$ cat config.mk
export PLATFORM = asap7
export DESIGN_NAME = fpu_addsub_sched
export DESIGN_NICKNAME = d
export VERILOG_FILES = /design/src/rtl/fpu_ctrl_pkg.sv /design/src/rtl/fpu_rr_arbiter.sv /design/src/rtl/fpu_addsub_sched.sv
export SDC_FILE = /design/constraint.sdc
export NUM_CORES = 1
export LEC_CHECK = 0
export ABC_AREA = 0
export BUFFER_PORTS_ARGS = -buffer_cell BUFx2_ASAP7_75t_R
export CAP_MARGIN = 40
export CORE_ASPECT_RATIO = 0.7
export CORE_MARGIN = 1
export CORE_UTILIZATION = 45
export CORNER = BC
export DETAILED_ROUTE_END_ITERATION = 7
export PLACE_DENSITY = 0.79
export SYNTH_ARGS = -nofsm -noshare
export SYNTH_HDL_FRONTEND = slang
export SYNTH_SLANG_ARGS = --single-unit
$ cat constraint.sdc
# times in ps, capacitances in fF
create_clock -name clk -period 480 [get_ports clk]
set_clock_uncertainty 5 [all_clocks]
set_input_delay 0 -clock clk [delete_from_list [all_inputs] [get_ports clk]]
set_output_delay 0 -clock clk [all_outputs]
set_load 3 [all_outputs]
$ cat src/rtl/fpu_ctrl_pkg.sv
`default_nettype none
// ============================================================================
//  Module   : fpu_ctrl_pkg
//  Purpose  : Shared types and constants for the FP add/sub issue controller.
//             Holds the controller state encoding and the datapath opcodes
//             that are driven on dp_ctrl.
//  Revision : 1.0 - initial release
// ============================================================================
package fpu_ctrl_pkg;

  typedef enum logic [1:0] {
    S_IDLE = 2'd0,
    S_EXEC = 2'd1,
    S_RESP = 2'd2
  } fpu_state_e;

  // Datapath opcodes; only bit 0 (subtract) is ever non-zero.
  localparam logic [4:0] FOP_ADD = 5'b00000;
  localparam logic [4:0] FOP_SUB = 5'b00001;

endpackage
`default_nettype wire

$ cat src/rtl/fpu_rr_arbiter.sv
`default_nettype none
// ============================================================================
//  Module   : fpu_rr_arbiter
//  Purpose  : NREQ-wide round-robin arbiter. The grant is combinational from
//             req; the priority pointer moves to one past the granted index
//             only when the grant is actually taken (advance).
//  Ports    : clk, rst_n    - clock / async active-low reset
//             req          - request vector
//             advance      - grant is consumed this cycle
//             grant        - one-hot grant (zero when no request)
//             grant_idx    - binary index of the granted requester
//             any          - at least one request is present
//  Revision : 1.0 - initial release
// ============================================================================
import fpu_ctrl_pkg::*;

module fpu_rr_arbiter #(
  parameter int NREQ  = 2,
  parameter int IDX_W = (NREQ > 1) ? $clog2(NREQ) : 1
) (
  input  logic             clk,
  input  logic             rst_n,
  input  logic [NREQ-1:0]  req,
  input  logic             advance,
  output logic [NREQ-1:0]  grant,
  output logic [IDX_W-1:0] grant_idx,
  output logic             any
);

  logic [IDX_W-1:0] r_ptr;
  int               w_cand;

  // Search upward from the pointer with wrap; first hit wins.
  always_comb begin
    grant     = '0;
    grant_idx = '0;
    any       = 1'b0;
    w_cand    = 0;
    for (int i = 0; i < NREQ; i++) begin
      w_cand = int'(r_ptr) + i;
      if (w_cand >= NREQ) w_cand = w_cand - NREQ;
      if (!any && req[w_cand]) begin
        any           = 1'b1;
        grant_idx     = IDX_W'(w_cand);
        grant[w_cand] = 1'b1;
      end
    end
  end

  always_ff @(posedge clk or negedge rst_n) begin
    if (!rst_n) begin
      r_ptr <= '0;
    end else if (advance && any) begin
      r_ptr <= (int'(grant_idx) == NREQ - 1) ? '0 : grant_idx + IDX_W'(1);
    end
  end

endmodule
`default_nettype wire

$ cat src/rtl/fpu_addsub_sched.sv
`default_nettype none
// ============================================================================
//  Module   : fpu_addsub_sched
//  Purpose  : Round-robin issue controller sharing one combinational FP
//             add/sub unit between NREQ requesters. Operands are held in
//             registers for EXEC_CYCLES so the unit can be constrained as a
//             multicycle path; the result is returned with requester id and
//             tag over a valid/ready response port.
//  Ports    : clk, rst_n          - clock / async active-low reset
//             flush               - drop in-flight op and pending response
//             req_valid/ready     - per-requester handshake
//             req_sub/a/b/tag     - per-requester operation (packed by index)
//             dp_ctrl/in1/in2     - registered drive to the datapath
//             dp_out              - combinational datapath result
//             rsp_valid/ready     - response handshake
//             rsp_id/tag/data     - owner index, tag and result
//             busy                - controller not idle
//  Revision : 1.0 - initial release
// ============================================================================
import fpu_ctrl_pkg::*;

module fpu_addsub_sched #(
  parameter int NREQ        = 2,
  parameter int TAG_W       = 4,
  parameter int EXEC_CYCLES = 2
) (
  input  logic                    clk,
  input  logic                    rst_n,
  input  logic                    flush,
  input  logic [NREQ-1:0]         req_valid,
  output logic [NREQ-1:0]         req_ready,
  input  logic [NREQ-1:0]         req_sub,
  input  logic [NREQ*32-1:0]      req_a,
  input  logic [NREQ*32-1:0]      req_b,
  input  logic [NREQ*TAG_W-1:0]   req_tag,
  output logic [4:0]              dp_ctrl,
  output logic [31:0]             dp_in1,
  output logic [31:0]             dp_in2,
  input  logic [31:0]             dp_out,
  output logic                    rsp_valid,
  input  logic                    rsp_ready,
  output logic [$clog2(NREQ)-1:0] rsp_id,
  output logic [TAG_W-1:0]        rsp_tag,
  output logic [31:0]             rsp_data,
  output logic                    busy
);

  localparam int ID_W  = $clog2(NREQ);
  localparam int CNT_W = (EXEC_CYCLES > 1) ? $clog2(EXEC_CYCLES) : 1;

  fpu_state_e       r_state;
  fpu_state_e       w_state_nx;
  logic [CNT_W-1:0] r_cnt;
  logic             r_sub;
  logic [31:0]      r_a;
  logic [31:0]      r_b;
  logic [TAG_W-1:0] r_tag;
  logic [ID_W-1:0]  r_gid;
  logic [31:0]      r_result;
  logic [ID_W-1:0]  r_rsp_id;
  logic [TAG_W-1:0] r_rsp_tag;

  logic             w_can_accept;
  logic             w_hs;
  logic [NREQ-1:0]  w_grant;
  logic [ID_W-1:0]  w_gidx;
  logic             w_any;

  // A new op may only be taken when the unit is free: idle, or the pending
  // response is being popped this very cycle (back-to-back issue).
  assign w_can_accept = !flush &&
                        ((r_state == S_IDLE) || ((r_state == S_RESP) && rsp_ready));
  assign w_hs         = w_can_accept && w_any;
  assign req_ready    = w_grant & {NREQ{w_can_accept}};

  fpu_rr_arbiter #(
    .NREQ  (NREQ),
    .IDX_W (ID_W)
  ) u_arb (
    .clk       (clk),
    .rst_n     (rst_n),
    .req       (req_valid),
    .advance   (w_can_accept),
    .grant     (w_grant),
    .grant_idx (w_gidx),
    .any       (w_any)
  );

  // ---------------------------------------------------------------- FSM
  always_ff @(posedge clk or negedge rst_n) begin
    if (!rst_n) r_state <= S_IDLE;
    else        r_state <= w_state_nx;
  end

  always_comb begin
    w_state_nx = r_state;
    case (r_state)
      S_IDLE:  if (w_hs) w_state_nx = S_EXEC;
      S_EXEC:  if (r_cnt == '0) w_state_nx = S_RESP;
      S_RESP:  if (rsp_ready) w_state_nx = w_hs ? S_EXEC : S_IDLE;
      default: w_state_nx = S_IDLE;
    endcase
    if (flush) w_state_nx = S_IDLE;
  end

  // ------------------------------------------------- operands and result
  // Operand registers are the only source of dp_*, so the datapath inputs
  // cannot move while an op is executing or its response is stalled.
  always_ff @(posedge clk or negedge rst_n) begin
    if (!rst_n) begin
      r_cnt     <= '0;
      r_sub     <= 1'b0;
      r_a       <= '0;
      r_b       <= '0;
      r_tag     <= '0;
      r_gid     <= '0;
      r_result  <= '0;
      r_rsp_id  <= '0;
      r_rsp_tag <= '0;
    end else if (w_hs) begin
      r_sub <= req_sub[w_gidx];
      r_a   <= req_a[32*int'(w_gidx) +: 32];
      r_b   <= req_b[32*int'(w_gidx) +: 32];
      r_tag <= req_tag[TAG_W*int'(w_gidx) +: TAG_W];
      r_gid <= w_gidx;
      r_cnt <= CNT_W'(EXEC_CYCLES - 1);
    end else if (!flush && (r_state == S_EXEC)) begin
      if (r_cnt == '0) begin
        r_result  <= dp_out;
        r_rsp_id  <= r_gid;
        r_rsp_tag <= r_tag;
      end else begin
        r_cnt <= r_cnt - CNT_W'(1);
      end
    end
  end

  // ------------------------------------------------------------ outputs
  assign dp_ctrl   = r_sub ? FOP_SUB : FOP_ADD;
  assign dp_in1    = r_a;
  assign dp_in2    = r_b;
  assign rsp_valid = (r_state == S_RESP);
  assign rsp_id    = r_rsp_id;
  assign rsp_tag   = r_rsp_tag;
  assign rsp_data  = r_result;
  assign busy      = (r_state != S_IDLE);

endmodule
`default_nettype wire

$ cat asap7_excerpts/config.mk
# Some lines of asap7/config.mk
# The design's config.mk overrides what is set with ?=.
export DONT_USE_CELLS          = *x1p*_ASAP7* *xp*_ASAP7*
export DONT_USE_CELLS          += SDF* ICG*
export PLACE_DENSITY ?= 0.60
export MIN_ROUTING_LAYER       ?= M2
export MIN_CLK_ROUTING_LAYER   ?= M4
export MAX_ROUTING_LAYER       ?= M7
$ cat asap7_excerpts/tech.lef
# Some lines of asap7/lef/asap7_tech_1x_201209.lef
LAYER M1
  TYPE ROUTING ;
  DIRECTION VERTICAL ;
  PITCH 0.036 ;
  WIDTH 0.018 ;
END M1
LAYER M2
  TYPE ROUTING ;
  DIRECTION HORIZONTAL ;
  WIDTH 0.018 ;
  PITCH 0.045 0.036 ;
END M2
LAYER M3
  TYPE ROUTING ;
  DIRECTION VERTICAL ;
  PITCH 0.036 ;
  WIDTH 0.018 ;
END M3
LAYER M4
  TYPE ROUTING ;
  DIRECTION HORIZONTAL ;
  PITCH 0.048 ;
  WIDTH 0.024 ;
END M4
LAYER M5
  TYPE ROUTING ;
  DIRECTION VERTICAL ;
  PITCH 0.048 ;
  WIDTH 0.024 ;
END M5
LAYER M6
  TYPE ROUTING ;
  DIRECTION HORIZONTAL ;
  PITCH 0.064 ;
  WIDTH 0.032 ;
END M6
LAYER M7
  TYPE ROUTING ;
  DIRECTION VERTICAL ;
  PITCH 0.064 ;
  WIDTH 0.032 ;
  TYPE ROUTING ;
  DIRECTION VERTICAL ;
END M7
# Some lines of asap7/lef/asap7sc7p5t_28_R_1x_220121a.lef
SITE asap7sc7p5t
  CLASS CORE ;
  SIZE 0.054 BY 0.270 ;
END asap7sc7p5t
$ cat asap7_excerpts/setRC.tcl
# Some lines of asap7/setRC.tcl
# kohm/um and fF/um, for estimates until the routed wires are extracted.
set_layer_rc -layer M2 -resistance 4.62311E-02 -capacitance 1.84542E-01
set_layer_rc -layer M3 -resistance 3.63251E-02 -capacitance 1.53955E-01
set_layer_rc -layer M4 -resistance 2.03083E-02 -capacitance 1.89434E-01
set_layer_rc -layer M5 -resistance 1.93005E-02 -capacitance 1.71593E-01
set_layer_rc -layer M6 -resistance 1.18619E-02 -capacitance 1.76146E-01
set_layer_rc -layer M7 -resistance 1.25311E-02 -capacitance 1.47030E-01
set_wire_rc -signal -resistance 3.23151E-02 -capacitance 1.73323E-01
set_wire_rc -clock -resistance 5.13971E-02 -capacitance 1.44549E-01
$ cat asap7_excerpts/cells.lib
/* Parts of the Liberty data used for synthesis and timing (excerpt, values as in the source). It
   holds, for a selection of cell families, the type with the most instances after synthesis (run
   1). It also covers part of the worst setup path after layout (run 1). Some of that path's arcs
   have their delay table, in full. Where several tables fit an arc's edges, the slowest sets its
   delay; tables that set no delay on this path are left out. All files have the units and
   conditions of the first. Other cells, attributes and tables are omitted. */
/* asap7/lib/NLDM/asap7sc7p5t_AO_RVT_FF_nldm_211120.lib.gz */
library (asap7sc7p5t_AO_RVT_FF_nldm_211120) {
  delay_model : table_lookup;
  capacitive_load_unit (1,ff);
  leakage_power_unit : "1pW";
  time_unit : "1ps";
  voltage_unit : "1V";
  nom_temperature : 0;
  nom_voltage : 0.77;
  operating_conditions (PVT_0P77V_0C) {
    process : 1;
    temperature : 0;
    voltage : 0.77;
  }
  lu_table_template (delay_template_7x7_x1) {
    variable_1 : input_net_transition;
    variable_2 : total_output_net_capacitance;
  }
  cell (AO222x2_ASAP7_75t_R) {
    area : 0.17496;
    leakage_power () {
      value : 140.366;
    }
    pin (Y) {
      direction : output;
      function : "(A1 * A2) + (B1 * B2) + (C1 * C2)";
      max_capacitance : 92.16;
      timing () {
        related_pin : "C1";
        timing_sense : positive_unate;
        timing_type : combinational;
        when : "(A1 * !A2 * B1 * !B2 * C2)";
        cell_fall (delay_template_7x7_x1) {
          index_1 ("5, 10, 20, 40, 80, 160, 320");
          index_2 ("1.44, 2.88, 5.76, 11.52, 23.04, 46.08, 92.16");
          values ( \
            "28.2151, 31.3238, 36.2695, 44.4309, 58.7971, 85.9888, 139.636", \
            "29.3268, 32.4228, 37.4233, 45.531, 59.9063, 87.1082, 140.738", \
            "31.8992, 35.0029, 39.9473, 48.1168, 62.4959, 89.6974, 143.335", \
            "37.9912, 40.8461, 45.8018, 53.9355, 68.37, 95.57, 149.196", \
            "46.8176, 50.0437, 55.0347, 63.3856, 77.9042, 105.078, 158.675", \
            "60.0185, 63.482, 68.8298, 77.2625, 91.7312, 119.136, 172.935", \
            "79.089, 82.9242, 88.6908, 97.4555, 112.157, 139.527, 193.289" \
          );
        }
      }
    }
    pin (A1) {
      direction : input;
      capacitance : 0.612009;
    }
    pin (A2) {
      direction : input;
      capacitance : 0.577875;
    }
    pin (B1) {
      direction : input;
      capacitance : 0.608173;
    }
    pin (B2) {
      direction : input;
      capacitance : 0.561761;
    }
    pin (C1) {
      direction : input;
      capacitance : 0.652363;
    }
    pin (C2) {
      direction : input;
      capacitance : 0.609353;
    }
  }
}
/* asap7/lib/NLDM/asap7sc7p5t_INVBUF_RVT_FF_nldm_220122.lib.gz */
library (asap7sc7p5t_INVBUF_RVT_FF_nldm_211120) {
  lu_table_template (delay_template_7x7_x1) {
    variable_1 : input_net_transition;
    variable_2 : total_output_net_capacitance;
  }
  cell (BUFx3_ASAP7_75t_R) {
    area : 0.08748;
    pin (Y) {
      direction : output;
      function : "A";
      max_capacitance : 92.16;
      timing () {
        related_pin : "A";
        timing_sense : positive_unate;
        timing_type : combinational;
        cell_fall (delay_template_7x7_x1) {
          index_1 ("5, 10, 20, 40, 80, 160, 320");
          index_2 ("1.44, 2.88, 5.76, 11.52, 23.04, 46.08, 92.16");
          values ( \
            "12.1753, 13.7857, 16.5021, 21.2998, 30.376, 48.2728, 83.9723", \
            "13.7892, 15.4008, 18.1104, 22.91, 31.9999, 49.9048, 85.5989", \
            "16.8735, 18.4813, 21.196, 26.0084, 35.091, 52.977, 88.6855", \
            "21.4569, 23.1935, 26.0286, 30.9357, 40.0614, 57.9568, 93.6266", \
            "27.9178, 29.7985, 32.795, 37.8172, 47.0131, 64.9496, 100.498", \
            "36.7644, 38.8452, 42.1467, 47.4446, 56.6964, 74.5096, 110.114", \
            "49.6091, 51.953, 55.6697, 61.3955, 71.0156, 88.8578, 124.479" \
          );
        }
      }
    }
    pin (A) {
      direction : input;
      capacitance : 0.693513;
    }
  }
  cell (INVx1_ASAP7_75t_R) {
    area : 0.04374;
    leakage_power () {
      value : 32.6162;
    }
    pin (Y) {
      direction : output;
      function : "!A";
      max_capacitance : 46.08;
    }
    pin (A) {
      direction : input;
      capacitance : 0.683716;
    }
  }
}
/* asap7/lib/NLDM/asap7sc7p5t_OA_RVT_FF_nldm_211120.lib.gz */
library (asap7sc7p5t_OA_RVT_FF_nldm_211120) {
  lu_table_template (delay_template_7x7_x1) {
    variable_1 : input_net_transition;
    variable_2 : total_output_net_capacitance;
  }
  cell (OA211x2_ASAP7_75t_R) {
    area : 0.11664;
    pin (Y) {
      direction : output;
      function : "(A1 * B * C) + (A2 * B * C)";
      max_capacitance : 92.16;
      timing () {
        related_pin : "C";
        timing_sense : positive_unate;
        timing_type : combinational;
        when : "(A1 * !A2 * B)";
        cell_rise (delay_template_7x7_x1) {
          index_1 ("5, 10, 20, 40, 80, 160, 320");
          index_2 ("1.44, 2.88, 5.76, 11.52, 23.04, 46.08, 92.16");
          values ( \
            "20.1835, 23.0649, 27.8431, 36.1717, 51.6975, 82.0928, 142.643", \
            "20.9652, 23.8461, 28.6242, 36.9499, 52.4882, 82.8829, 143.434", \
            "22.3236, 25.1895, 29.9572, 38.2883, 53.8233, 84.2175, 144.767", \
            "24.4322, 27.3578, 32.189, 40.579, 56.1296, 86.5249, 147.072", \
            "27.3216, 30.3027, 35.2311, 43.6809, 59.3364, 89.784, 150.368", \
            "30.6664, 33.7956, 38.8973, 47.5049, 63.2031, 93.6622, 154.339", \
            "32.2496, 35.7184, 41.1162, 50.001, 65.8788, 96.4261, 157.123" \
          );
        }
      }
    }
    pin (A1) {
      direction : input;
      capacitance : 0.541166;
    }
    pin (A2) {
      direction : input;
      capacitance : 0.570419;
    }
    pin (B) {
      direction : input;
      capacitance : 0.437017;
    }
    pin (C) {
      direction : input;
      capacitance : 0.447261;
    }
  }
}
/* asap7/lib/NLDM/asap7sc7p5t_SIMPLE_RVT_FF_nldm_211120.lib.gz */
library (asap7sc7p5t_SIMPLE_RVT_FF_nldm_250407) {
  cell (NAND2x1_ASAP7_75t_R) {
    area : 0.08748;
    cell_leakage_power : 73.0228;
    leakage_power () {
      value : 73.0228;
    }
    pin (Y) {
      direction : output;
      function : "(!A) + (!B)";
      max_capacitance : 46.08;
    }
    pin (A) {
      direction : input;
      capacitance : 1.07898;
    }
    pin (B) {
      direction : input;
      capacitance : 1.08055;
    }
  }
}
/* asap7/lib/NLDM/asap7sc7p5t_SEQ_RVT_FF_nldm_220123.lib */
library (asap7sc7p5t_SEQ_RVT_FF_nldm_220123) {
  cell (DFFASRHQNx1_ASAP7_75t_R) {
    area : 0.37908;
    leakage_power () {
      value : 190.671;
    }
    pin (QN) {
      direction : output;
      function : "IQN";
      max_capacitance : 46.08;
    }
    pin (CLK) {
      direction : input;
      capacitance : 0.503152;
    }
    pin (D) {
      direction : input;
      capacitance : 0.623429;
    }
    pin (RESETN) {
      direction : input;
      capacitance : 0.802909;
    }
    pin (SETN) {
      direction : input;
      capacitance : 1.16446;
    }
    ff (IQN,IQNN) {
      clear : "!SETN";
      clocked_on : "CLK";
      next_state : "!D";
      preset : "!RESETN";
    }
  }
}
=== Word-level counts from Yosys, hierarchy flattened ===
Index checks and enable logic that the tools add are counted.

* Word-level logic and storage cells: 81
* Register bits: 111
* Output and inout port bits: 110
* Input port bits: 176

* $add $sub $neg: 5
* Multiplexer cells: 31
* Magnitude comparators: 7
* Bitwise logic cells: 4
* Shifts and indexed selects: 3
* Equal/unequal tests: 5
* Reduce and logical (&&, ||, !) cells: 15

{| class="wikitable"
|+ Operator list
! kind !! number
|-
| 64-bit by 7-bit indexed part select with 32-bit output || 2
|-
| 32-bit by 1-bit greater-or-equal comparator with 1-bit output, second input constant || 2
|-
| 32-bit by 3-bit less-than comparator with 1-bit output, second input constant || 2
|-
| 32-bit two-way mux || 2
|-
| 32-bit by 3-bit greater-or-equal comparator with 1-bit output, second input constant || 1
|-
| 32-bit by 3-bit subtractor with 32-bit output, second input constant || 1
|-
| 1-bit two-way mux || 20
|-
| 2-bit two-way mux || 6
|-
| 8-bit by 4-bit indexed part select with 4-bit output || 1
|-
| 1-bit logical AND || 7
|-
| 3-bit != test, second input constant || 2
|-
| 2-bit one-hot mux with 3 select lines || 1
|-
| 3-bit AND reduction || 2
|-
| 2-bit nonzero test || 2
|-
| 3-bit by 2-bit != test with 1-bit output, second input constant || 1
|-
| 1-bit by 2-bit subtractor with 3-bit output, second input constant || 1
|-
| 1-bit by 1-bit adder with 2-bit output, second input constant || 1
|-
| 2-bit bitwise AND || 1
|-
| 1-bit demux with 1-bit select || 2
|-
| 2-bit by 1-bit == test with 1-bit output, second input constant || 1
|-
| 2-bit == test, second input constant || 1
|-
| 1-bit by 2-bit greater-or-equal comparator with 1-bit output, second input constant || 1
|-
| 1-bit zero test || 2
|-
| 2-bit zero test || 1
|-
| other kinds (6) || 7
|}

=== Depth between registers and ports, before layout ===
Gate-level depths: netlist (run 1).

* Word-level depth: 14
* Depth in mapped cells: 6
* Depth with buffers taken out: 4

=== Modules after synthesis ===
Synthesis (run 1) repeated with hierarchy kept, for this count alone.

* Cell total of the unflattened synthesis: 643
* Area, all modules: 85.410 sq um

{| class="wikitable"
|+ Modules (own cells, without submodules)
! module !! cells an instance !! times used !! seq. area each (sq um) !! area an instance (sq um)
|-
| fpu_addsub_sched || 633 || 1 || 41.699 || 84.272
|-
| fpu_rr_arbiter || 10 || 1 || 0.379 || 1.137
|}

=== Worst setup path before layout (run 1) ===
Ideal clock, no wire load.

* Path type: register to register
* From: register r_state[0]
* To: register r_a[0] (netlist: dp_in1[0])
* Period minus slack after synthesis: 195.0 ps
* Setup time: 5.9 ps
* Data arrival time: 184.1 ps
* Cell stages (with the launch flop): 6
* Data required time: 469.1 ps
* Path buffers: 2
* Slack: 285.0 ps
* Cells stage by stage: DFFASRHQNx1 -> OA211x2 -> OA211x2 -> BUFx6f -> BUFx6f -> AO222x2

* Longest elaborated chain between the ends: 5
* Elaborated cells on any way between the ends: 6
* Those cells by class: 1 x eq/ne; 5 x reduce/logical

{| class="wikitable"
|+ RTL lines
! item !! line !! source
|-
| start: declaration || fpu_addsub_sched.sv:51 || <nowiki>fpu_state_e r_state;</nowiki>
|-
| start signal: assignment || fpu_addsub_sched.sv:92 || <nowiki>else r_state <= w_state_nx;</nowiki>
|-
| 2-bit == test || fpu_addsub_sched.sv:72 || <nowiki>((r_state == S_IDLE) || ((r_state == S_RESP) && rsp_ready));</nowiki>
|-
| 1-bit logical AND || fpu_addsub_sched.sv:72 ||
|-
| 1-bit logical OR * || fpu_addsub_sched.sv:72 ||
|-
| 1-bit logical AND * || fpu_addsub_sched.sv:71 || <nowiki>assign w_can_accept = !flush &&</nowiki>
|-
| 1-bit logical AND * || fpu_addsub_sched.sv:73 || <nowiki>assign w_hs = w_can_accept && w_any;</nowiki>
|-
| end signal: assignment || fpu_addsub_sched.sv:122 || <nowiki>r_a <= req_a[32*int'(w_gidx) +: 32];</nowiki>
|-
| end: declaration || fpu_addsub_sched.sv:55 || <nowiki>logic [31:0] r_a;</nowiki>
|}

Mark *: on every way between the ends. The rest lies on a longest branch, timed or not.
A chain may end at the register's enable or synchronous reset.

=== Worst setup path in the final report (run 1) ===
* From: register r_state[0]
* To: register r_b[16] (netlist: dp_in2[16])

* Longest elaborated chain between the ends: 5
* Elaborated cells on any way between the ends: 6
* Those cells by class: 1 x eq/ne; 5 x reduce/logical

{| class="wikitable"
|+ RTL lines
! item !! line !! source
|-
| 2-bit == test || fpu_addsub_sched.sv:72 ||
|-
| 1-bit logical AND || fpu_addsub_sched.sv:72 ||
|-
| 1-bit logical OR * || fpu_addsub_sched.sv:72 ||
|-
| 1-bit logical AND * || fpu_addsub_sched.sv:71 ||
|-
| 1-bit logical AND * || fpu_addsub_sched.sv:73 ||
|-
| end signal: assignment || fpu_addsub_sched.sv:123 || <nowiki>r_b <= req_b[32*int'(w_gidx) +: 32];</nowiki>
|-
| end: declaration || fpu_addsub_sched.sv:56 || <nowiki>logic [31:0] r_b;</nowiki>
|}

Marks and branches as above.

=== Use of the excerpt's cells after synthesis (run 1) ===
{| class="wikitable"
|+ Cells by type
! cell !! number !! area of all instances (sq um)
|-
| INVx1 || 114 || 4.986
|-
| DFFASRHQNx1 || 111 || 42.078
|-
| AO222x2 || 69 || 12.072
|-
| NAND2x1 || 40 || 3.499
|-
| BUFx3 || 6 || 0.525
|-
| OA211x2 || 3 || 0.350
|-
| other types (14) || 79 || 7.932
|-
| total || 422 || 71.442
|}

=== Cell delays on the worst setup path of the routed design (run 1) ===
With extracted wires. A load is pins plus wire; the timer also models wire resistance, so a delay can differ from the table's value at that load.

* Path type: register to register
* Clock arrival at the launching flip-flop: 49.7 ps

{| class="wikitable"
|+ Arc by arc
! cell !! pins !! edges !! input wire delay (ps) !! slew at the input (ps) !! load (fF) !! cell delay (ps)
|-
| DFFASRHQNx1 || CLK->QN || rise->rise || 0.0 || 23.1 || 5.67 || 60.0
|-
| OA211x2 || C->Y || rise->rise || 1.0 || 44.5 || 2.63 || 27.1
|-
| OAI21x1 || B->Y || rise->fall || 0.3 || 14.3 || 21.47 || 45.3
|-
| BUFx3 || A->Y || fall->fall || 3.5 || 109.2 || 43.10 || 53.3
|-
| AO222x2 || C1->Y || fall->fall || 27.8 || 117.9 || 0.89 || 51.8
|-
| BUFx2 || A->Y || fall->fall || 0.1 || 12.0 || 0.95 || 14.9
|-
| BUFx2 || A->Y || fall->fall || 0.1 || 5.8 || 1.15 || 13.2
|}

* Data arrival time: 348.2 ps
* Data required time: 522.7 ps
* Slack: 174.5 ps

==> metrics.cfg, run 1 <==
[outcome]
status = complete, but fails checks
violations = hold timing

[yosys]
synth-seq-cells = 111
netlist_top_cells_count = INVx1, DFFASRHQNx1, AO222x2
netlist_area_sq_um = 71.44
yosysMostFrequentCell = INVx1
async_flop_share = 1.000
synth-main-ff-cell = DFFASRHQNx1
yosysTopAreaCellShare = 0.5890
yosysTopAreaCell = DFFASRHQNx1
yosysSeqAreaShare = 0.5890
synth.distinct_cells = 20
yosys_warnings = 1
netlist_instances = 422
syn_avg_cell_area_sq_um = 0.1693
yosys-top-cells-area = DFFASRHQNx1, AO222x2, INVx1

[setup_path]
cp_cell_sequence = OA211x2 -> OAI21x1 -> BUFx3 -> AO222x2 -> BUFx2 -> BUFx2
critical_path.most_common_cell = BUFx2
cp_max_fo = 49
crit_buf_inv = 3
slowest_stage = DFFASRHQNx1
crit_family = compound AO/OA/AOI/OAI gates
criticalPathCategory = reg -> reg
cpPeakStageDelay_ps = 60
critPathRequiredTime_ps = 523
critPathLaunchType = flop
worstPathArrival_ps = 348
setup.worst_path.end_class = flop

[cts]
insertion_delay_ps = 50
cts_setup_buffers = 0
cts_buffer_depth = 2
path_clk_slew_ps = 23
cts_buffers = 9
cts_max_level = 3
cts_tree = built
clkSinkCount = 111
cts_root_buffer = BUFx4
ctsResizeCount = 0
hold_buffers = 177

[timing]
relSlewSlack = 0.5012
rsz0062_at_grt = no
tns_ps = 0
hold_violations = 77
slew_viol_final = 0
hold-worst-slack_ps = -27.28
finalCritPeriodShare = 0.6364
worst_slew_pin_slew_ps = 159.6
fmax_mhz = 3274
period_needed_ps = 305.5
setup_viol = 0

[finish]
layout.nets = 1364
stdcell_area_sq_um = 127.4
synthToLayoutAreaGrowth_pct = 78.31
fin_util = 0.8271
drive_gt1_frac = 0.6756
diodes = 0
nFillCells = 547

[power_and_ir_drop]
intPower_uw = 1207
p_sw_frac = 0.3576
combPwrFrac = 0.548
pwr-share-clk = 0.105
switching_power_uw = 671.8
p_seq_frac = 0.347
ir_worst_vdd_v = 0.005280
powerDensity_mw_per_mm2 = 14750
p_leak_uw = 0.06035

[routing]
dr.pass1.iters = 4
num_vias = 8049
wirelength_mm = 2.644
route.detailed.drc = 0
wl_per_cell_microns = 2.084
drtIter0Drc = 137
ant_nets = 0
viasPerCell = 6.343

[grt]
first_global_vias = 6718
grt_usage = 0.1183
overflow = 0
grt_pass1_wl_mm = 3.267
grt_max_degree = 112

[floorplanning]
rows = 38
fp.coreArea_sq_um = 154.0
die_x_microns = 17.06
die-area_sq_um = 213.9
start_util = 0.4638
ios = 286
die_y_microns = 12.54

[placement]
gp_congestion = 0.5745
io_buffer_count = 281
placed_area_sq_um = 96.11
hpwl_mm = 1.402

[run]
maxCapViolCount = 0

[worst_hold_path]
holdCritPathClass = in -> reg

==> registers in the layout, indices dropped and copies added (netlist names) <==
signal / cells
rsp_id: 1
dp_in2: 32
rsp_data: 32
r_sub: 1
u_arb.r_ptr: 1
r_cnt: 1
r_gid: 1
r_state: 2
rsp_tag: 4
r_tag: 4
dp_in1: 32
==> area by class of cell <==
class | instances | area (sq um) | area share
timing repair buffer | 678 | 50.51 | 0.3965
sequential | 111 | 42.08 | 0.3303
multi-input combinational | 159 | 20.76 | 0.1630
tie | 115 | 5.030 | 0.03949
inverter | 114 | 4.986 | 0.03914
tap | 76 | 2.216 | 0.01740
clock buffer | 13 | 1.531 | 0.01202
clock inverter | 3 | 0.2770 | 0.002175
==> per-layer routing <==
metal	wire (microns)	track usage
M2	713	0.2393
M5	163	0.05485
M6	0	0
M3	1373	0.2350
M7	0	0
M4	393	0.05524
==> worst paths after layout <==
kind	startpoint	end	slack, ps	cells past startpoint
worst max-delay path	r_state[0]	dp_in2[16]	175	6
worst min-delay path	req_b[28]	dp_in2[28]	-27	3
worst max register to register	r_state[0]	dp_in2[16]	175	6
worst min register to register	r_cnt	r_state[0]	34	1
max in group asynchronous	rst_n	dp_in2[26]	393	7
min in group asynchronous	rst_n	u_arb.r_ptr	8	7
==> worst min-delay path: stages <==
cell	delay [ps]
BUFx2	11
AO222x2	19
BUFx2	13
==> stage by stage <==
step / hold WS (ps) / std cells / setup slack, ps / power [uW]
3_5_place_dp: 5.755 / 859 / 221.7 / 1414
6_report: -27.28 / 1269 / 174.5 / 1878
3_3_place_gp: 5.300 / 858 / 224.6 / 1404
5_1_grt: -30.00 / 1269 / 171.2 / 1927
4_1_cts: -41.02 / 1052 / 186.3 / 1721
2_1_floorplan: -21.90 / 535 / 285.0 / 1170
==> power by group through the flow <==
stage                     logic [uW]  clock network, uW  registers (uW)
after global routing            1060                207             657
after global placement           750                  0             654
final                           1030                198             651
after CTS                        876                199             646
after detailed placement         758                  0             656
after floorplan                  525                  0             645
==> logic make-up after synthesis <==
kind of cell / share of synthesized area
simple gates: 0.05612
compound gates: 0.2345
flops: 0.5890
buf+inv: 0.1192
other cells: 0.001224
==> cell usage in the layout, fill, tap and decap left out, drive strengths merged <==
| cell type | n |
|---|---|
| BUF | 691 |
| TIELO | 4 |
| NAND2 | 40 |
| AO21 | 1 |
| OA21 | 37 |
| AO222 | 69 |
| OR3 | 3 |
| OAI21 | 2 |
| INV | 117 |
| TIEHI | 111 |
| OA211 | 3 |
| AND2 | 1 |
| DFFASRHQN | 111 |
| AOI21 | 2 |
| OR4 | 1 |
Note: power is estimated with default switching activity, not from simulation.
==> run 2, diff against run 1 <==
==> constraint.sdc (replaced) <==
# times in ps, capacitances in fF
create_clock -name clk -period 290 [get_ports clk]
set_clock_uncertainty 5 [all_clocks]
set_input_delay 0 -clock clk [delete_from_list [all_inputs] [get_ports clk]]
set_output_delay 0 -clock clk [all_outputs]
set_load 3 [all_outputs]
==> run 2 against run 1 <==
  * The run still ends with hold timing unresolved
  * Design area is essentially flat
  * Combinational power grew 65%
  * Clock-buffer cell count grew 1
==> metrics.cfg, run 2 (synthesis results as in run 1) <==
[routing]
route.detailed.drc = 0  ; unchanged
wl_per_cell_microns = 2.107  ; +1.1%
dr.pass1.iters = 4  ; unchanged
drtIter0Drc = 198  ; +45%
wirelength_mm = 2.689  ; +1.7%
viasPerCell = 6.389  ; +0.72%
ant_nets = 0  ; unchanged
num_vias = 8152  ; +1.3%

[cts]
cts_buffer_depth = 2  ; unchanged
cts_buffers = 9  ; unchanged
clkSinkCount = 111  ; unchanged
cts_max_level = 3  ; unchanged
path_clk_slew_ps = 23  ; about the same
cts_tree = built
cts_root_buffer = BUFx4
insertion_delay_ps = 50  ; about the same

[power_and_ir_drop]
combPwrFrac = 0.543  ; -0.005
p_leak_uw = 0.06011  ; -0.40%
p_seq_frac = 0.343  ; -0.004
p_sw_frac = 0.3560  ; -0.001603
powerDensity_mw_per_mm2 = 24590  ; +67%
ir_worst_vdd_v = 0.008750  ; +66%
switching_power_uw = 1116  ; +66%
pwr-share-clk = 0.114  ; +0.009
intPower_uw = 2018  ; +67%

[timing]
hold_violations = 78  ; +1.3%
setup_viol = 0  ; unchanged
fin_ws_ps = 16.93  ; -157.6 ps
worst_slew_pin_slew_ps = 122.6  ; -37.07 ps
fmax_mhz = 3662
rsz0062_at_grt = no
period_needed_ps = 273.1
finalCritPeriodShare = 0.9416
tns_ps = 0  ; unchanged
relSlewSlack = 0.6170  ; +0.1159
hold-worst-slack_ps = -27.16  ; +0.1113 ps
slew_viol_final = 0  ; unchanged

[setup_path]
setup.worst_path.end_class = primary output
r2r-start = r_state[0]
criticalPathCategory = reg -> out
critPathLaunchType = flop
worstPathArrival_ps = 268  ; -80 ps
cp_max_fo = 23  ; -53%
critPathRequiredTime_ps = 285  ; -238 ps
startpoint = r_state[0]

[placement]
pre_cts_slack_ps = 59.11  ; -162.6 ps
hpwl_mm = 1.498  ; +6.9%
io_buffer_count = 281  ; unchanged
gp_congestion = 0.5781  ; +0.63%

[finish]
ff_latch_area_sq_um = 42.08  ; unchanged
drive_gt1_frac = 0.6775  ; +0.001892
fin_util = 0.8276  ; about the same
layout_commonest_cell = BUFx2
final_cell_mix = BUFx2, INVx1, DFFASRHQNx1, TIEHIx1, AO222x2
multiInputGateArea_sq_um = 20.76  ; unchanged
nFillCells = 513  ; -6.2%
synthToLayoutAreaGrowth_pct = 78.43  ; about the same
layout.nets = 1371  ; +0.51%
diodes = 0  ; unchanged

[grt]
first_global_vias = 6737  ; +0.28%
grt_pass1_wl_mm = 3.342  ; +2.3%
grt_max_degree = 50  ; -55%
grt_usage = 0.1213  ; +0.003062
overflow = 0  ; unchanged

[worst_hold_path]
holdCritPathClass = in -> reg
hp-start = req_a[60]

[floorplanning]
fp.coreArea_sq_um = 154.0  ; unchanged
die_x_microns = 17.06  ; unchanged
die-area_sq_um = 213.9  ; unchanged
rows = 38  ; unchanged
start_util = 0.4638  ; unchanged
die_y_microns = 12.54  ; unchanged
ios = 286  ; unchanged

[run]
maxCapViolCount = 0  ; unchanged

[outcome]
status = complete, but fails checks
violations = hold timing

-- run 2: cell count changes in the layout (fill, tap and decap cells not counted), sizes merged --
| cell | before | now |
|---|---|---|
| INV | 117 | 116 |
| BUF | 691 | 699 |
-- run 2: path summary, 6_finish.rpt --
path	endpoint	slack (ps)	depth (start not counted)
setup / recovery	req_ready[0]	17	4
hold / removal	dp_in1[28]	-27	3
setup reg to reg	dp_in1[15]	27	6
hold reg to reg	r_gid	35	1
max in group asynchronous	dp_in2[26]	233	5
min in group asynchronous	r_tag[3]	0.03	5
-- run 2: repair_timing --
action,in CTS,in global routing
gates resized for setup,0,0
setup buffers,0,0
endpoints found under the hold margin,138,138
hold buffers,177,216
-- run 2: layout make-up --
cell class / instances / share of cell area
sequential: 111 / 0.3301
inverter: 114 / 0.03912
clock inverter: 2 / 0.001601
tie: 115 / 0.03946
clock buffer: 14 / 0.01418
tap: 76 / 0.01739
multi-input combinational: 159 / 0.1629
timing repair buffer: 685 / 0.3953
-- run 2: through the flow --
stage	cells	hold WS, ps	instance area, sq um	total power (uW)
after floorplan	535	-21.90	76.38	1937
after global routing	1276	-30.05	127.5	3210
after global placement	867	4.948	96.81	2322
after CTS	1060	-40.70	111.7	2871
after detailed placement	867	5.206	96.81	2340
final	1276	-27.16	127.5	3134
-- run 2: power by group through the flow --
stage	Combinational (uW)	Sequential (uW)	Clock [uW]
finish	1700	1080	357
global route	1750	1090	370
CTS	1450	1070	354
detailed placement	1260	1080	0
global placement	1240	1080	0
floorplan	869	1070	0
-- run 2: worst max-delay path: stages (launching register included) --
cell and delay, ps:
DFFASRHQNx1 59, OA211x2 41, OA211x2 47, BUFx3 35, BUFx2 26
-- run 2: metal layers --
metal,part of all wire,track usage,wire (microns)
M3,0.51,0.2445,1366
M5,0.062,0.05278,168
M4,0.17,0.05840,446
M2,0.26,0.2430,707
M6,0,0,0
M7,0,0,0
==> run 3, diff against run 2 <==
--- a/config.mk
+++ b/config.mk
@@ -14,6 +14,7 @@
 export CORNER = BC
 export DETAILED_ROUTE_END_ITERATION = 7
 export PLACE_DENSITY = 0.79
+export REMOVE_ABC_BUFFERS = 1
 export SYNTH_ARGS = -nofsm -noshare
 export SYNTH_HDL_FRONTEND = slang
 export SYNTH_SLANG_ARGS = --single-unit
==> run 3 against run 2 <==
  * Global-route usage up 0.16 points
  * Critical path depth stayed put
  * Core utilization up 0.076 points
  * Critical path type unchanged
  * Final cell count is 0.47% higher
  * The run still ends with hold timing unresolved
  * Largest cell class unchanged
  * Power down 1.7%
  * Register-to-register slack better by 2 ps
  * Wire length increased by 3.8%
  * Worst hold slack worse by 0.42 ps
  * Sequential power is essentially flat
==> metrics.cfg, run 3 (synthesis results as in run 1) <==
[power_and_ir_drop]
combPwrFrac = 0.555  ; +0.012
pwr-share-clk = 0.095  ; -0.019
p_leak_uw = 0.06019  ; +0.14%
p_sw_frac = 0.3644  ; +0.008425
p_seq_frac = 0.350  ; +0.007
powerDensity_mw_per_mm2 = 24140  ; -1.8%
ir_worst_vdd_v = 0.01023  ; +17%
switching_power_uw = 1123  ; +0.61%
intPower_uw = 1958  ; -3.0%

[cts]
cts_root_buffer = BUFx4
cts_buffers = 9  ; unchanged
clkSinkCount = 111  ; unchanged
insertion_delay_ps = 52  ; +3 ps
cts_buffer_depth = 2  ; unchanged
path_clk_slew_ps = 27  ; +4 ps
cts_tree = built
cts_setup_buffers = 0  ; unchanged
cts_max_level = 3  ; unchanged

[floorplanning]
ios = 286  ; unchanged
start_util = 0.4638  ; unchanged
rows = 38  ; unchanged
die_x_microns = 17.06  ; unchanged
fp.coreArea_sq_um = 154.0  ; unchanged
die-area_sq_um = 213.9  ; unchanged
die_y_microns = 12.54  ; unchanged

[placement]
io_buffer_count = 281  ; unchanged
hpwl_mm = 1.520  ; +1.5%
placed_area_sq_um = 97.37  ; +0.57%
gp_congestion = 0.5711  ; -1.2%

[finish]
layout.nets = 1377  ; +0.44%
stdcell_area_sq_um = 127.6  ; about the same
diodes = 0  ; unchanged
fin_util = 0.8284  ; about the same
synthToLayoutAreaGrowth_pct = 78.59  ; about the same
final_cell_mix = BUFx2, INVx1, DFFASRHQNx1, TIEHIx1, AO222x2
layout_commonest_cell = BUFx2
drive_gt1_frac = 0.6791  ; +0.001604

[setup_path]
critPathRequiredTime_ps = 285  ; about the same
setup.worst_path.end_class = primary output
cp_max_fo = 21  ; -8.7%
crit_buf_inv = 2  ; unchanged
startpoint = r_state[0]
crit_family = compound AO/OA/AOI/OAI gates
worstPathArrival_ps = 266  ; -3 ps
r2r-start = r_state[0]
cpPeakStageDelay_ps = 60  ; about the same
slowest_stage = DFFASRHQNx1
critical_path.most_common_cell = OA211x2
critPathLaunchType = flop
cp_cell_sequence = OA211x2 -> OA211x2 -> BUFx3 -> BUFx2
criticalPathCategory = reg -> out

[routing]
drtIter0Drc = 188  ; -5.1%
wl_per_cell_microns = 2.177  ; +3.3%
route.detailed.drc = 0  ; unchanged
ant_nets = 0  ; unchanged
viasPerCell = 6.378  ; -0.16%
num_vias = 8177  ; +0.31%
wirelength_mm = 2.791  ; +3.8%
dr.pass1.iters = 4  ; unchanged

[grt]
grt_pass1_wl_mm = 3.355  ; +0.39%
grt_max_degree = 50  ; unchanged
overflow = 0  ; unchanged
grt_usage = 0.1230  ; +0.001631
first_global_vias = 6668  ; -1.0%

[timing]
relSlewSlack = 0.6282  ; +0.01122
setup_viol = 0  ; unchanged
tns_ps = 0  ; unchanged
period_needed_ps = 270.6  ; -2.516 ps
slew_viol_final = 0  ; unchanged
hold-worst-slack_ps = -27.59  ; -0.4205 ps
finalCritPeriodShare = 0.9329  ; -0.008674
worst_slew_pin_slew_ps = 119.0  ; -3.590 ps
hold_violations = 75  ; -3.8%
rsz0062_at_grt = no
fmax_mhz = 3696  ; +0.93%

[worst_hold_path]
hp-start = req_a[20]
holdCritPathClass = in -> reg

[outcome]
violations = hold timing
status = complete, but fails checks

[run]
maxCapViolCount = 0  ; unchanged

run 3: cell count changes in the layout (fill, tap and decap cells not counted):
cell / previous run / this run
INVx3: 0 / 1
BUFx8: 2 / 0
BUFx2: 675 / 678
BUFx12: 2 / 0
INVx4: 0 / 1
BUFx3: 6 / 9
BUFx6f: 5 / 7
run 3: path summary, 6_finish.rpt:
check,to,cells past startpoint,slack (ps)
worst min register to register,r_state[0],1,30
worst max-delay path,req_ready[0],4,19
worst max register to register,dp_in1[19],6,29
max in group asynchronous,rsp_data[19],6,234
worst min-delay path,dp_in1[20],3,-28
min in group asynchronous,dp_in1[10],6,5
run 3: repair_timing:
| action | in CTS | in global routing |
|---|---|---|
| resized for setup | 0 | 0 |
| hold buffers | 180 | 214 |
| hold endpoints to repair | 131 | 103 |
run 3: final cells by class:
type	count	area (sq um)
Timing Repair Buffer	691	51.02
Sequential cell	111	42.08
Fill cell	564	26.43
Multi-Input combinational cell	159	20.76
Tie cell	115	5.030
Inverter	114	4.986
Tap cell	76	2.216
Clock buffer	12	1.137
Clock inverter	4	0.3645
run 3: layer usage:
layer | GRT usage | wire [microns] | part of all wire
M2 | 0.2513 | 697 | 0.25
M3 | 0.2371 | 1428 | 0.51
M4 | 0.06528 | 473 | 0.17
M5 | 0.05655 | 192 | 0.069
M6 | 0 | 0 | 0
M7 | 0 | 0 | 0
run 3: through the flow:
| stage | worst slack, ps | instances | total power (uW) | hold slack [ps] |
|---|---|---|---|---|
| after detailed placement | 66.28 | 872 | 2346 | 6.090 |
| final | 19.45 | 1282 | 3081 | -27.59 |
| after CTS | 26.97 | 1068 | 2814 | -41.15 |
| after global routing | 14.62 | 1282 | 3161 | -30.59 |
| after floorplan | 30.95 | 499 | 1912 | -21.90 |
| after global placement | 69.22 | 872 | 2329 | 5.428 |
run 3: worst min-delay path, stage by stage:
cell and delay [ps]:
BUFx2 11, AO222x2 19, BUFx2 13
run 3: power groups by stage:
stage | Clock [uW] | Sequential [uW] | Combinational [uW]
after global routing | 306 | 1090 | 1770
after detailed placement | 0 | 1080 | 1260
final | 293 | 1080 | 1710
after floorplan | 0 | 1070 | 845
after CTS | 291 | 1070 | 1460
after global placement | 0 | 1080 | 1250
